===== config.mk =====
export PLATFORM = asap7
export DESIGN_NAME = stn_tg
export DESIGN_NICKNAME = d
export VERILOG_FILES = /design/src/rtl/stn_tg.sv
export SDC_FILE = /design/constraint.sdc
export NUM_CORES = 1
export LEC_CHECK = 0
export ABC_CLOCK_PERIOD_IN_PS = 570
export BUFFER_PORTS_ARGS = -buffer_cell BUFx2_ASAP7_75t_R
export CAP_MARGIN = 20
export CORE_MARGIN = 1.2
export CORE_UTILIZATION = 30
export CORNER = TC
export CTS_BUF_LIST = BUFx4_ASAP7_75t_R
export DETAILED_ROUTE_END_ITERATION = 8
export HOLD_SLACK_MARGIN = 8.0
export PLACE_DENSITY = 0.5
export SETUP_SLACK_MARGIN = 40.0
export SKIP_CTS_REPAIR_TIMING = 1
export SYNTH_ARGS = -nofsm -noshare
export SYNTH_HDL_FRONTEND = slang
export SYNTH_SLANG_ARGS = --single-unit

===== constraint.sdc =====
# times in ps, capacitances in fF
create_clock -name clk -period 570 [get_ports clk]
set_clock_uncertainty 15 [all_clocks]
set_input_delay 28.5 -clock clk [delete_from_list [all_inputs] [get_ports clk]]
set_output_delay 28.5 -clock clk [all_outputs]
set_load 10 [all_outputs]

===== src/rtl/stn_tg.sv =====
// stn_tg - STN panel timing generator / transmitter.
//
// Fetches 1bpp frame bytes over a req/ack read port. Each byte is sent as two
// 4-bit nibbles (high first) on fpdat, qualified by the fpshift clock. Lines
// are closed with an fpline pulse and frames with fpframe.
//
// Ports
//   clk, rst_x        clock, asynchronous active-low reset
//   en                run enable (stop takes effect at the end of a frame)
//   fifo_rdreq/rdack  byte read handshake, fifo_raddr linear byte address
//   fifo_rdata        read data, MSB = leftmost pixel
//   stn_fpframe       frame sync, stn_fpline line latch pulse
//   stn_fpshift       shift clock, stn_fpdat pixel nibble (bit3 = leftmost)
//   underrun          one-cycle pulse when the next byte is late
//   busy              high whenever the generator is not idle
module stn_tg #(
    parameter int H_PIX     = 320,
    parameter int V_LINES   = 160,
    parameter int SHIFT_DIV = 2,
    parameter int HBLANK    = 8,
    parameter int LP_W      = 4
) (
    input  logic        clk,
    input  logic        rst_x,
    input  logic        en,
    output logic        fifo_rdreq,
    input  logic        fifo_rdack,
    output logic [12:0] fifo_raddr,
    input  logic [7:0]  fifo_rdata,
    output logic        stn_fpframe,
    output logic        stn_fpline,
    output logic        stn_fpshift,
    output logic [3:0]  stn_fpdat,
    output logic        underrun,
    output logic        busy
);

    localparam int BPL     = H_PIX / 8;
    localparam int TOTAL   = BPL * V_LINES;
    localparam int NIB_LEN = 2 * SHIFT_DIV;
    localparam int M1      = (NIB_LEN > HBLANK) ? NIB_LEN : HBLANK;
    localparam int CNT_MAX = (M1 > LP_W) ? M1 : LP_W;
    localparam int CNT_W   = (CNT_MAX > 1) ? $clog2(CNT_MAX) : 1;
    localparam int BYTE_W  = (BPL > 1) ? $clog2(BPL) : 1;
    localparam int LINE_W  = (V_LINES > 1) ? $clog2(V_LINES) : 1;

    localparam logic [CNT_W-1:0]  SD_END    = CNT_W'(SHIFT_DIV - 1);
    localparam logic [CNT_W-1:0]  NIB_END   = CNT_W'(NIB_LEN - 1);
    localparam logic [CNT_W-1:0]  HB_END    = CNT_W'(HBLANK - 1);
    localparam logic [CNT_W-1:0]  LP_END    = CNT_W'(LP_W - 1);
    localparam logic [BYTE_W-1:0] BYTE_LAST = BYTE_W'(BPL - 1);
    localparam logic [LINE_W-1:0] LINE_LAST = LINE_W'(V_LINES - 1);
    localparam logic [12:0]       ADDR_LAST = 13'(TOTAL - 1);

    typedef enum logic [2:0] {
        IDLE, SYNC, FETCH, NIB_H, NIB_L, STALL, BLANK, LP
    } state_t;

    state_t             state;
    logic [CNT_W-1:0]   cnt;
    logic [BYTE_W-1:0]  byte_cnt;
    logic [LINE_W-1:0]  line_cnt;
    logic [7:0]         data_reg;
    logic [7:0]         pf_reg;
    logic               pf_valid;
    logic               stop_req;

    logic               ack;
    logic               have_byte;
    logic [7:0]         next_byte;
    logic [12:0]        next_addr;

    assign ack       = fifo_rdreq & fifo_rdack;
    // A byte acknowledged in the very cycle it is needed counts as present.
    assign have_byte = pf_valid | ack;
    assign next_byte = pf_valid ? pf_reg : fifo_rdata;
    assign next_addr = (fifo_raddr == ADDR_LAST) ? 13'd0 : fifo_raddr + 13'd1;

    always_ff @(posedge clk or negedge rst_x) begin
        if (!rst_x) begin
            state       <= IDLE;
            cnt         <= '0;
            byte_cnt    <= '0;
            line_cnt    <= '0;
            data_reg    <= '0;
            pf_reg      <= '0;
            pf_valid    <= 1'b0;
            stop_req    <= 1'b0;
            fifo_rdreq  <= 1'b0;
            fifo_raddr  <= '0;
            stn_fpframe <= 1'b0;
            stn_fpline  <= 1'b0;
            stn_fpshift <= 1'b0;
            stn_fpdat   <= '0;
            underrun    <= 1'b0;
            busy        <= 1'b0;
        end else begin
            underrun <= 1'b0;
            if (!en && state != IDLE) stop_req <= 1'b1;

            // Handshake completion; while streaming the byte lands in the
            // prefetch register (consumers below may override pf_valid).
            if (ack) begin
                fifo_rdreq <= 1'b0;
                if (state inside {NIB_H, NIB_L, BLANK, LP}) begin
                    pf_reg   <= fifo_rdata;
                    pf_valid <= 1'b1;
                end
            end

            case (state)
                IDLE: begin
                    stop_req <= 1'b0;
                    pf_valid <= 1'b0;
                    if (ack) fifo_raddr <= '0;
                    // A dropped-but-outstanding request must finish first.
                    if (en && !fifo_rdreq) begin
                        state       <= SYNC;
                        cnt         <= '0;
                        stn_fpline  <= 1'b1;
                        stn_fpframe <= 1'b1;
                        busy        <= 1'b1;
                    end
                end

                SYNC: begin
                    if (cnt == LP_END) begin
                        state       <= FETCH;
                        cnt         <= '0;
                        stn_fpline  <= 1'b0;
                        stn_fpframe <= 1'b0;
                        fifo_rdreq  <= 1'b1;
                    end else begin
                        cnt <= cnt + 1'b1;
                    end
                end

                FETCH, STALL: begin
                    if (ack) begin
                        data_reg    <= fifo_rdata;
                        state       <= NIB_H;
                        cnt         <= '0;
                        stn_fpdat   <= fifo_rdata[7:4];
                        stn_fpshift <= 1'b1;
                        if (state == STALL) byte_cnt <= byte_cnt + 1'b1;
                    end
                end

                NIB_H: begin
                    if (cnt == SD_END) stn_fpshift <= 1'b0;
                    if (cnt == NIB_END) begin
                        state       <= NIB_L;
                        cnt         <= '0;
                        stn_fpdat   <= data_reg[3:0];
                        stn_fpshift <= 1'b1;
                        fifo_rdreq  <= 1'b1;
                        fifo_raddr  <= next_addr;
                    end else begin
                        cnt <= cnt + 1'b1;
                    end
                end

                NIB_L: begin
                    if (cnt == SD_END) stn_fpshift <= 1'b0;
                    if (cnt == NIB_END) begin
                        cnt <= '0;
                        if (byte_cnt == BYTE_LAST) begin
                            state     <= BLANK;
                            byte_cnt  <= '0;
                            stn_fpdat <= '0;
                        end else if (have_byte) begin
                            data_reg    <= next_byte;
                            pf_valid    <= 1'b0;
                            state       <= NIB_H;
                            stn_fpdat   <= next_byte[7:4];
                            stn_fpshift <= 1'b1;
                            byte_cnt    <= byte_cnt + 1'b1;
                        end else begin
                            state    <= STALL;
                            underrun <= 1'b1;
                        end
                    end else begin
                        cnt <= cnt + 1'b1;
                    end
                end

                BLANK: begin
                    if (cnt == HB_END) begin
                        state       <= LP;
                        cnt         <= '0;
                        stn_fpline  <= 1'b1;
                        stn_fpframe <= (line_cnt == LINE_LAST);
                    end else begin
                        cnt <= cnt + 1'b1;
                    end
                end

                LP: begin
                    if (cnt == LP_END) begin
                        cnt         <= '0;
                        stn_fpline  <= 1'b0;
                        stn_fpframe <= 1'b0;
                        line_cnt    <= (line_cnt == LINE_LAST) ? '0 : line_cnt + 1'b1;
                        if ((stop_req || !en) && line_cnt == LINE_LAST) begin
                            state    <= IDLE;
                            busy     <= 1'b0;
                            pf_valid <= 1'b0;
                            if (!fifo_rdreq || ack) fifo_raddr <= '0;
                        end else if (have_byte) begin
                            data_reg    <= next_byte;
                            pf_valid    <= 1'b0;
                            state       <= NIB_H;
                            stn_fpdat   <= next_byte[7:4];
                            stn_fpshift <= 1'b1;
                        end else begin
                            // The prefetch request is still outstanding.
                            state <= FETCH;
                        end
                    end else begin
                        cnt <= cnt + 1'b1;
                    end
                end

                default: state <= IDLE;
            endcase
        end
    end

endmodule


==> summary.txt, run 1 <==
Placed design
  • DP HPWL: roughly 760 um
  • PortBufs: 34
  • Post-placement cell count: roughly 550
  • Global placement routability congestion: 0.538

Hold path
  • Hold Path Class: in -> async

Global routing
  • Most Crowded Layer GR: M2
  • M2 Use GR: between 10% and 20%
  • Congestion Overflow GR: 0
  • First-pass GRT wire length: 1760 um
  • Gr usage total: under 10%
  • Pin count of the biggest net entering global routing: 58
  • Routing usage on M3: between 10% and 20%
  • Vias in the first global route: between 3000 and 4000
  • GR Layer Usage M4: under 10%

Finish
  • Fin nets: between 500 and 600
  • Share of layout cells above drive strength 1: a little under 30%
  • Fillers: 861
  • Commonest non-fill, non-tap cell in the layout: BUFx2
  • Area Growth Syn to Fin: 20.8%
  • Most frequent cells in the layout: BUFx2 (64), DFFASRHQNx1 (57), TIEHIx1 (57)
  • Ant diodes: 0
  • Max reg flops: 13
  • Final Non-Filler Cells: between 500 and 600

Detailed routing
  • Total Routed Length: 1090 um
  • DRT Pass-1 Iters: 4
  • M4 Routed Length: between 70 and 80 um
  • Wire length on M2: approximately 460 um
  • Initial DRC Count: 90
  • Via count: just under 4000
  • Vias/cell: roughly 6.6
  • DRC: 0
  • Antenna viol nets, final: 0
  • Wire per inst: between 1.5 and 2 um
  • M3 wire length: roughly 530 um

STA
  • Final min period: roughly 430 ps
  • Max Slew Vio Count: 0
  • Final hold violation count: 0
  • Final setup vio count: 0
  • Measured slew at the worst slew-check pin: ~190 ps
  • RSZ-0062 raised after global routing: no
  • Fin Setup TNS: 0 ps
  • Highest Clock Rate: roughly 2300 MHz
  • Post-route clock period utilization: roughly three quarters
  • Slew HR: between 40% and 50%

Pwr
  • Power per cell area: around 11000 mW/mm^2
  • Lkg Pwr: 0.0415 uW
  • Max VDD drop: approximately 1.7 mV

Clock tree
  • Skew-Pair Late Insertion Delay: 62 ps
  • Inserted Clock Buffers: 9
  • Clock Tree Root: BUFx4
  • H-tree depth: 3
  • CTS tree: built
  • Clock sink total: 57
  • Reg clk slew, reported paths: 21 ps
  • Maximum buffer depth of the clock tree: 2

Floorplanning
  • Initial core utilization: 30.8%
  • Die Height: around 15 um
  • CORE AREA: around 160 sq um
  • Boundary pin count: 35
  • Die ar.: around 240 sq um
  • FP Rows: 47
  • Die width: ~15 um

Worst setup path
  • Crit end category: register
  • Worst flop-to-flop path startpoint: state[1]
  • WP data arrival: between 400 and 500 ps
  • CP Class: reg -> reg
  • Crit start category: register
  • Worst path required time: around 600 ps
  • Reg-to-Reg End: fifo_raddr[11]
  • Worst R2R Setup Slack: between 100 and 150 ps
  • Critical Path Fanout Max: 21
  • Worst reg-to-reg path cell count: 6

Synth
  • Synth area leaders: DFFASRHQNx1 (43%), AO21x1 (8.0%), NOR2x1 (5.4%)
  • Warnings, synthesis: 1
  • Register area share after synthesis: roughly 43%
  • #FFs+latches synth: 57
  • Avg Cell Area, Syn: around 0.14 sq um
  • Synth cell types: 32
  • Area leader, netlist: DFFASRHQNx1
  • Cell count after synthesis: approximately 370
  • Cell Area, Synth: slightly above 50 sq um
  • Post-synth top area share: a little over two fifths

Outcome
  • Status: finished, final reports clean

Run
  • MaxCap Viol Count: 0
==> cell usage after synthesis (all sizes together) <==
cell type and instances:
BUF 13, OA21 18, OA222 1, DFFASRHQN 57, OR5 6, AND2 17, NAND2 10, AO221 1
OAI22 6, OR3 19, AO32 15, INV 48, NAND3 1, AND4 2, OR4 7, OA22 2
XNOR2 4, NOR2 31, AO21 47, OAI21 8, XOR2 6, AO33 1, AOI211 2, AOI21 17
AOI22 1, OR2 7, AND3 13, TIEHI 1, AND5 4, OA211 6
==> power by group <==
| group | internal, uW | switching [uW] |
|---|---|---|
| registers | 160 | 47.1 |
| logic | 145 | 219 |
| clock network | 34.0 | 44.2 |
==> per-stage QoR <==
| step | instance area [sq um] | worst slack [ps] | hold WS, ps | power (uW) | util (%) |
|---|---|---|---|---|---|
| 6_report | 61.0 | 142 | 4.65 | 648 | 37.3 |
| 5_1_grt | 61.0 | 124 | 9.32 | 679 | 37.3 |
| 4_1_cts | 58.8 | 147 | -29.4 | 639 | 35.9 |
| 3_5_place_dp | 57.5 | 149 | 41.2 | 560 | 35.1 |
| 3_3_place_gp | 57.5 | 156 | 40.6 | 559 | 35.1 |
| 2_1_floorplan | 53.0 | 220 | -7.66 | 511 | - |
==> how the worst max path moves through the flow <==
stage,slack [ps],to,startpoint,cells past startpoint
detailed placement,149,fifo_raddr[8],state[1],6
global placement,156,fifo_raddr[12],state[1],6
global route,124,fifo_raddr[11],state[1],6
finish,142,fifo_raddr[11],state[1],6
CTS,147,fifo_raddr[11],state[1],6
floorplan,220,fifo_raddr[12],fifo_rdreq,7
==> cell families (layout without fill, tap and decap cells) <==
family | after synthesis | after routing | share of synthesized area (%)
compound gates | 125 | 125 | 26.6
simple gates | 117 | 117 | 21.2
buf+inv | 61 | 130 | 6.06
flops | 57 | 57 | 42.8
xor+xnor | 10 | 10 | 3.18
other cells | 1 | 57 | 0.0866
==> routing by layer <==
layer	share of wire (%)	vias up
M7	0	-
M6	0	0
M5	2.7	0
M4	6.6	37
M3	49	162
M2	42	2220
M1	-	1499
==> worst max-delay path, cell delays in order, from the launching register on <==
cell and delay, ps:
DFFASRHQNx1 124, NOR2x1 70, AO33x2 60, AO32x1 46
OAI21x1 37, AO21x1 29, AO32x1 24
==> layout make-up <==
type | count | area [sq um] | area share [%]
clock buffer | 10 | 1.02 | 1.67
clock inverter | 5 | 0.321 | 0.526
inverter | 48 | 2.11 | 3.46
multi-input combinational | 252 | 25.8 | 42.3
sequential | 57 | 21.6 | 35.4
tap | 94 | 2.74 | 4.49
tie | 57 | 2.49 | 4.09
timing repair buffer | 67 | 4.93 | 8.08
Power figures use the tool's default switching activity.
==> run 2, diff against run 1 <==
--- a/config.mk
+++ b/config.mk
@@ -5,7 +5,7 @@
 export SDC_FILE = /design/constraint.sdc
 export NUM_CORES = 1
 export LEC_CHECK = 0
-export ABC_CLOCK_PERIOD_IN_PS = 570
+export ABC_CLOCK_PERIOD_IN_PS = 390
 export BUFFER_PORTS_ARGS = -buffer_cell BUFx2_ASAP7_75t_R
 export CAP_MARGIN = 20
 export CORE_MARGIN = 1.2
@@ -14,7 +14,7 @@
 export CTS_BUF_LIST = BUFx4_ASAP7_75t_R
 export DETAILED_ROUTE_END_ITERATION = 8
 export HOLD_SLACK_MARGIN = 8.0
-export PLACE_DENSITY = 0.5
+export PLACE_DENSITY = 0.52
 export SETUP_SLACK_MARGIN = 40.0
 export SKIP_CTS_REPAIR_TIMING = 1
 export SYNTH_ARGS = -nofsm -noshare
==> constraint.sdc (replaced) <==
# times in ps, capacitances in fF
create_clock -name clk -period 390 [get_ports clk]
set_clock_uncertainty 15 [all_clocks]
set_input_delay 19.5 -clock clk [delete_from_list [all_inputs] [get_ports clk]]
set_output_delay 19.5 -clock clk [all_outputs]
set_load 10 [all_outputs]
==> summary.txt, run 2 (synthesized netlist as in run 1, its figures left out) <==
Outcome
  • Status: finished, final reports clean

Worst setup path
  • Critical Path Sink: line_cnt[4]
  • Worst path required time: 422 ps
  • Worst flop-to-flop path startpoint: state[0]
  • Worst R2R Setup Slack: approximately 47 ps
  • CP Class: reg -> reg
  • Largest stage delay, worst path: ~66 ps
  • CP delay by family, top: simple AND/OR/NAND/NOR gates
  • Worst reg-to-reg path cell count: 6
  • Critical Path Fanout Max: 15
  • Stages on worst setup path: 6
  • Slowest CP cell: DFFASRHQNx1
  • Critical Path Source: state[0]
  • Crit start category: register
  • Reg-to-Reg End: line_cnt[4]
  • Crit-path cells: BUFx3, OR3x1, OR2x2, OR3x1, OR3x1, XOR2x2
  • Cell mode on critical path: OR3x1
  • WP data arrival: approximately 380 ps
  • CP Buf/Inv Count: 1
  • Crit end category: register

Clock tree
  • Skew-Pair Late Insertion Delay: approximately 64 ps
  • Reg clk slew, reported paths: 20 ps
  • Clock sink total: 57
  • Inserted Clock Buffers: 9
  • CTS tree: built
  • Clock Tree Root: BUFx4
  • H-tree depth: 3
  • Maximum buffer depth of the clock tree: 2

Global routing
  • Vias in the first global route: roughly 3400
  • Most Crowded Layer GR: M2
  • Congestion Overflow GR: 0
  • M2 Use GR: ~13%
  • Routing usage on M3: roughly a tenth
  • First-pass GRT wire length: 1680 um
  • Pin count of the biggest net entering global routing: 31
  • Gr usage total: roughly 5.6%
  • GR Layer Usage M4: roughly 1.7%

STA
  • Fin Setup TNS: 0 ps
  • Highest Clock Rate: slightly below 3000 MHz
  • Slew HR: between 60% and 70%
  • RSZ-0062 raised after global routing: yes
  • Max Slew Vio Count: 0
  • Final min period: approximately 340 ps
  • Measured slew at the worst slew-check pin: between 100 and 150 ps
  • Final setup vio count: 0
  • Final hold violation count: 0
  • Post-route clock period utilization: between 80% and 90%

Floorplanning
  • Initial core utilization: 30.8%
  • FP Rows: 47
  • CORE AREA: 164 sq um
  • Die width: 15.4 um
  • Die ar.: between 200 and 250 sq um
  • Boundary pin count: 35
  • Die Height: 15.4 um

Finish
  • Area Growth Syn to Fin: 24.8%
  • Fin nets: ~530
  • Fillers: 859
  • Share of layout cells above drive strength 1: between 30% and 40%
  • Final Non-Filler Cells: slightly above 600
  • Most frequent cells in the layout: BUFx2 (68), DFFASRHQNx1 (57), TIEHIx1 (57)
  • Final instance area: roughly 63 sq um
  • Ant diodes: 0
  • Max reg flops: 13
  • Commonest non-fill, non-tap cell in the layout: BUFx2

Detailed routing
  • DRT Pass-1 Iters: 4
  • Initial DRC Count: around 130
  • Vias/cell: roughly 6.5
  • Total Routed Length: 1070 um
  • DRC: 0
  • Antenna viol nets, final: 0
  • Via count: ~4000
  • Wire per inst: 1.75 um

Placed design
  • Post-placement cell count: about 550
  • Area of placed instances: 58.3 sq um
  • DP HPWL: between 700 and 800 um
  • PortBufs: 34
  • Global placement routability congestion: approximately 0.59

Hold path
  • Hold Path Class: in -> async

Run
  • MaxCap Viol Count: 0

Pwr
  • Lkg Pwr: 0.0446 uW
  • Max VDD drop: 2.41 mV
  • Power per cell area: between 15000 and 20000 mW/mm^2
-- run 2: power breakdown --
| group | internal [uW] | leakage (uW) | switching [uW] |
|---|---|---|---|
| clock | 51.3 | 0.00163 | 68.8 |
| sequential | 233 | 0.00929 | 56.7 |
| combinational | 237 | 0.0337 | 339 |
| total | 521 | 0.0446 | 465 |
-- run 2: how the worst min path moves through the flow --
stage	start	end	slack [ps]	cells after the start
after global placement	rst_x	cnt[0]	30	1
final	rst_x	stn_fpframe	13	5
after CTS	rst_x	byte_cnt[0]	-41	1
after detailed placement	rst_x	cnt[0]	31	1
after floorplan	rst_x	busy	-17	0
after global routing	fifo_rdata[4]	pf_reg[4]	11	5
-- run 2: layout make-up --
class / count / area (sq um) / area share (%)
inverters: 48 / 2.13 / 3.38
tie cells: 57 / 2.49 / 3.95
clock buffers: 10 / 1.02 / 1.62
clock inverters: 6 / 0.423 / 0.671
well taps: 94 / 2.74 / 4.35
flip-flops and latches: 57 / 21.6 / 34.3
multi-input cells: 253 / 25.9 / 41.1
repair buffers: 88 / 6.71 / 10.6
-- run 2: per-layer routing --
metal	vias up	routed length, um
M7	-	0
M6	0	0
M5	0	33
M4	29	77
M3	198	492
M2	2200	467
M1	1546	-
-- run 2: worst register-to-register path: stages, from the launching register on --
cell         delay (ps)
DFFASRHQNx1          66
BUFx3                39
OR3x1                63
OR2x2                40
OR3x1                38
OR3x1                34
XOR2x2               34
-- run 2: stage by stage --
step | util, % | power (uW) | hold WS [ps] | setup WS, ps
floorplan | - | 747 | -16.7 | 40.4
global placement | 35.6 | 837 | 29.7 | 43.3
detailed placement | 35.6 | 838 | 30.5 | 39.8
CTS | 36.5 | 958 | -41.0 | 35.3
global route | 38.5 | 1030 | 10.5 | 36.2
finish | 38.5 | 986 | 12.6 | 47.0
==> run 3, diff against run 2 <==
--- a/config.mk
+++ b/config.mk
@@ -14,6 +14,7 @@
 export CTS_BUF_LIST = BUFx4_ASAP7_75t_R
 export DETAILED_ROUTE_END_ITERATION = 8
 export HOLD_SLACK_MARGIN = 8.0
+export MAX_ROUTING_LAYER = M5
 export PLACE_DENSITY = 0.52
 export SETUP_SLACK_MARGIN = 40.0
 export SKIP_CTS_REPAIR_TIMING = 1
==> summary.txt, run 3 (synthesized netlist as in run 1, its figures left out) <==
Outcome
  • Status: finished, final reports clean

Finish
  • Max reg flops: 13
  • Most frequent cells in the layout: BUFx2 (67), DFFASRHQNx1 (57), TIEHIx1 (57)
  • Ant diodes: 0
  • Share of layout cells above drive strength 1: 32.6%
  • Fin nets: about 530
  • Area Growth Syn to Fin: 25.0%
  • Commonest non-fill, non-tap cell in the layout: BUFx2

Clock tree
  • Clock Tree Root: BUFx4
  • Skew-Pair Late Insertion Delay: ~62 ps
  • Inserted Clock Buffers: 9
  • Reg clk slew, reported paths: between 20 and 25 ps
  • Maximum buffer depth of the clock tree: 2
  • CTS tree: built
  • Clock sink total: 57
  • H-tree depth: 3

Detailed routing
  • DRC: 0
  • Total Routed Length: approximately 1100 um
  • Antenna viol nets, final: 0
  • DRT Pass-1 Iters: 4
  • Vias/cell: 6.49
  • Initial DRC Count: 70
  • Wire per inst: approximately 1.8 um
  • Via count: between 3000 and 4000

Worst setup path
  • Largest stage delay, worst path: between 60 and 70 ps
  • CP Buf/Inv Count: 1
  • Worst reg-to-reg path cell count: 6
  • CP delay by family, top: simple AND/OR/NAND/NOR gates
  • Reg-to-Reg End: line_cnt[4]
  • Slowest CP cell: DFFASRHQNx1
  • Crit-path cells: BUFx3, OR3x1, OR2x2, OR3x1, OR3x1, XOR2x2
  • Cell mode on critical path: OR3x1
  • Crit end category: register
  • Worst flop-to-flop path startpoint: state[0]
  • Worst R2R Setup Slack: 46 ps
  • Critical Path Fanout Max: 15
  • CP Class: reg -> reg
  • Crit start category: register
  • WP data arrival: 373 ps
  • Worst path required time: around 420 ps

Placed design
  • DP HPWL: just under 800 um
  • Global placement routability congestion: around 0.66
  • PortBufs: 34

Floorplanning
  • Boundary pin count: 35
  • Die width: around 15 um
  • Initial core utilization: a little under a third
  • Die ar.: roughly 240 sq um
  • Die Height: about 15 um
  • FP Rows: 47
  • CORE AREA: between 150 and 200 sq um

Global routing
  • Pin count of the biggest net entering global routing: 31
  • Vias in the first global route: around 3400
  • Gr usage total: around 7.3%
  • Congestion Overflow GR: 0
  • First-pass GRT wire length: 1670 um

STA
  • Final hold violation count: 0
  • Post-route clock period utilization: 88.3%
  • Slew HR: between 60% and 70%
  • Highest Clock Rate: about 2900 MHz
  • RSZ-0062 raised after global routing: yes
  • Hold slack: 14.3 ps
  • Final setup vio count: 0
  • Fin Setup TNS: 0 ps
  • Final min period: 344 ps
  • Measured slew at the worst slew-check pin: roughly 130 ps
  • Max Slew Vio Count: 0

Hold path
  • Hold Path Class: in -> reg
  • Worst Hold Path EP: pf_reg[7]
  • Hold path depth: 5
  • Hold path startpoint: fifo_rdata[7]

Pwr
  • Combinational share of power: between 50 and 60%
  • Switching Share: between 40% and 50%
  • Power per cell area: around 16000 mW/mm^2
  • Cell-internal power: roughly 530 uW
  • Lkg Pwr: 0.0448 uW
  • Seq pwr share: between 20% and 30%
  • Clock power frac: 11.8%
  • Psw: 462 uW
  • Max VDD drop: roughly 2.4 mV

Run
  • MaxCap Viol Count: 0
-- run 3: area by class of cell --
| type | instances | area [sq um] |
|---|---|---|
| Tap cell | 94 | 2.74 |
| Fill cell | 860 | 101 |
| Multi-Input combinational cell | 253 | 25.9 |
| Timing Repair Buffer | 88 | 6.84 |
| Clock inverter | 4 | 0.262 |
| Sequential cell | 57 | 21.6 |
| Inverter | 48 | 2.13 |
| Tie cell | 57 | 2.49 |
| Clock buffer | 11 | 1.12 |
-- run 3: through the flow --
stage | power (uW) | worst slack [ps] | util (%) | std cells | cell area, sq um
after CTS | 955 | 33.5 | 36.4 | 569 | 59.7
after detailed placement | 838 | 39.7 | 35.6 | 554 | 58.3
after global placement | 837 | 43.3 | 35.6 | 554 | 58.3
after global routing | 1030 | 36.6 | 38.5 | 612 | 63.1
after floorplan | 747 | 40.4 | - | 427 | 53.0
final | 991 | 45.7 | 38.5 | 612 | 63.1
-- run 3: how the worst max path moves through the flow --
stage | start | end | depth (start not counted)
2_1_floorplan | fifo_rdreq | fifo_raddr[12] | 7
3_3_place_gp | fifo_raddr[0] | fifo_raddr[12] | 6
3_5_place_dp | state[2] | byte_cnt[3] | 6
4_1_cts | state[2] | byte_cnt[3] | 6
5_1_grt | state[0] | line_cnt[4] | 6
6_report | state[0] | line_cnt[4] | 6
-- run 3: power groups by stage --
stage          sequential [uW]  combinational, uW  clock, uW
2_1_floorplan              288                459          0
3_5_place_dp               299                539          0
3_3_place_gp               297                539          0
5_1_grt                    293                613        127
4_1_cts                    294                540        120
6_report                   288                586        117
-- run 3: metal layers --
layer	track usage, %	wire, um	vias to the layer above
M7	-	0	-
M6	-	0	0
M5	2.26	33	0
M4	1.66	63	27
M3	10.2	497	157
M2	13.5	482	2245
M1	-	-	1545
-- run 3: worst reg2reg max path, stage by stage (launching register included) --
cell and delay [ps]:
DFFASRHQNx1 67, BUFx3 40, OR3x1 60, OR2x2 39, OR3x1 38, OR3x1 34
XOR2x2 34
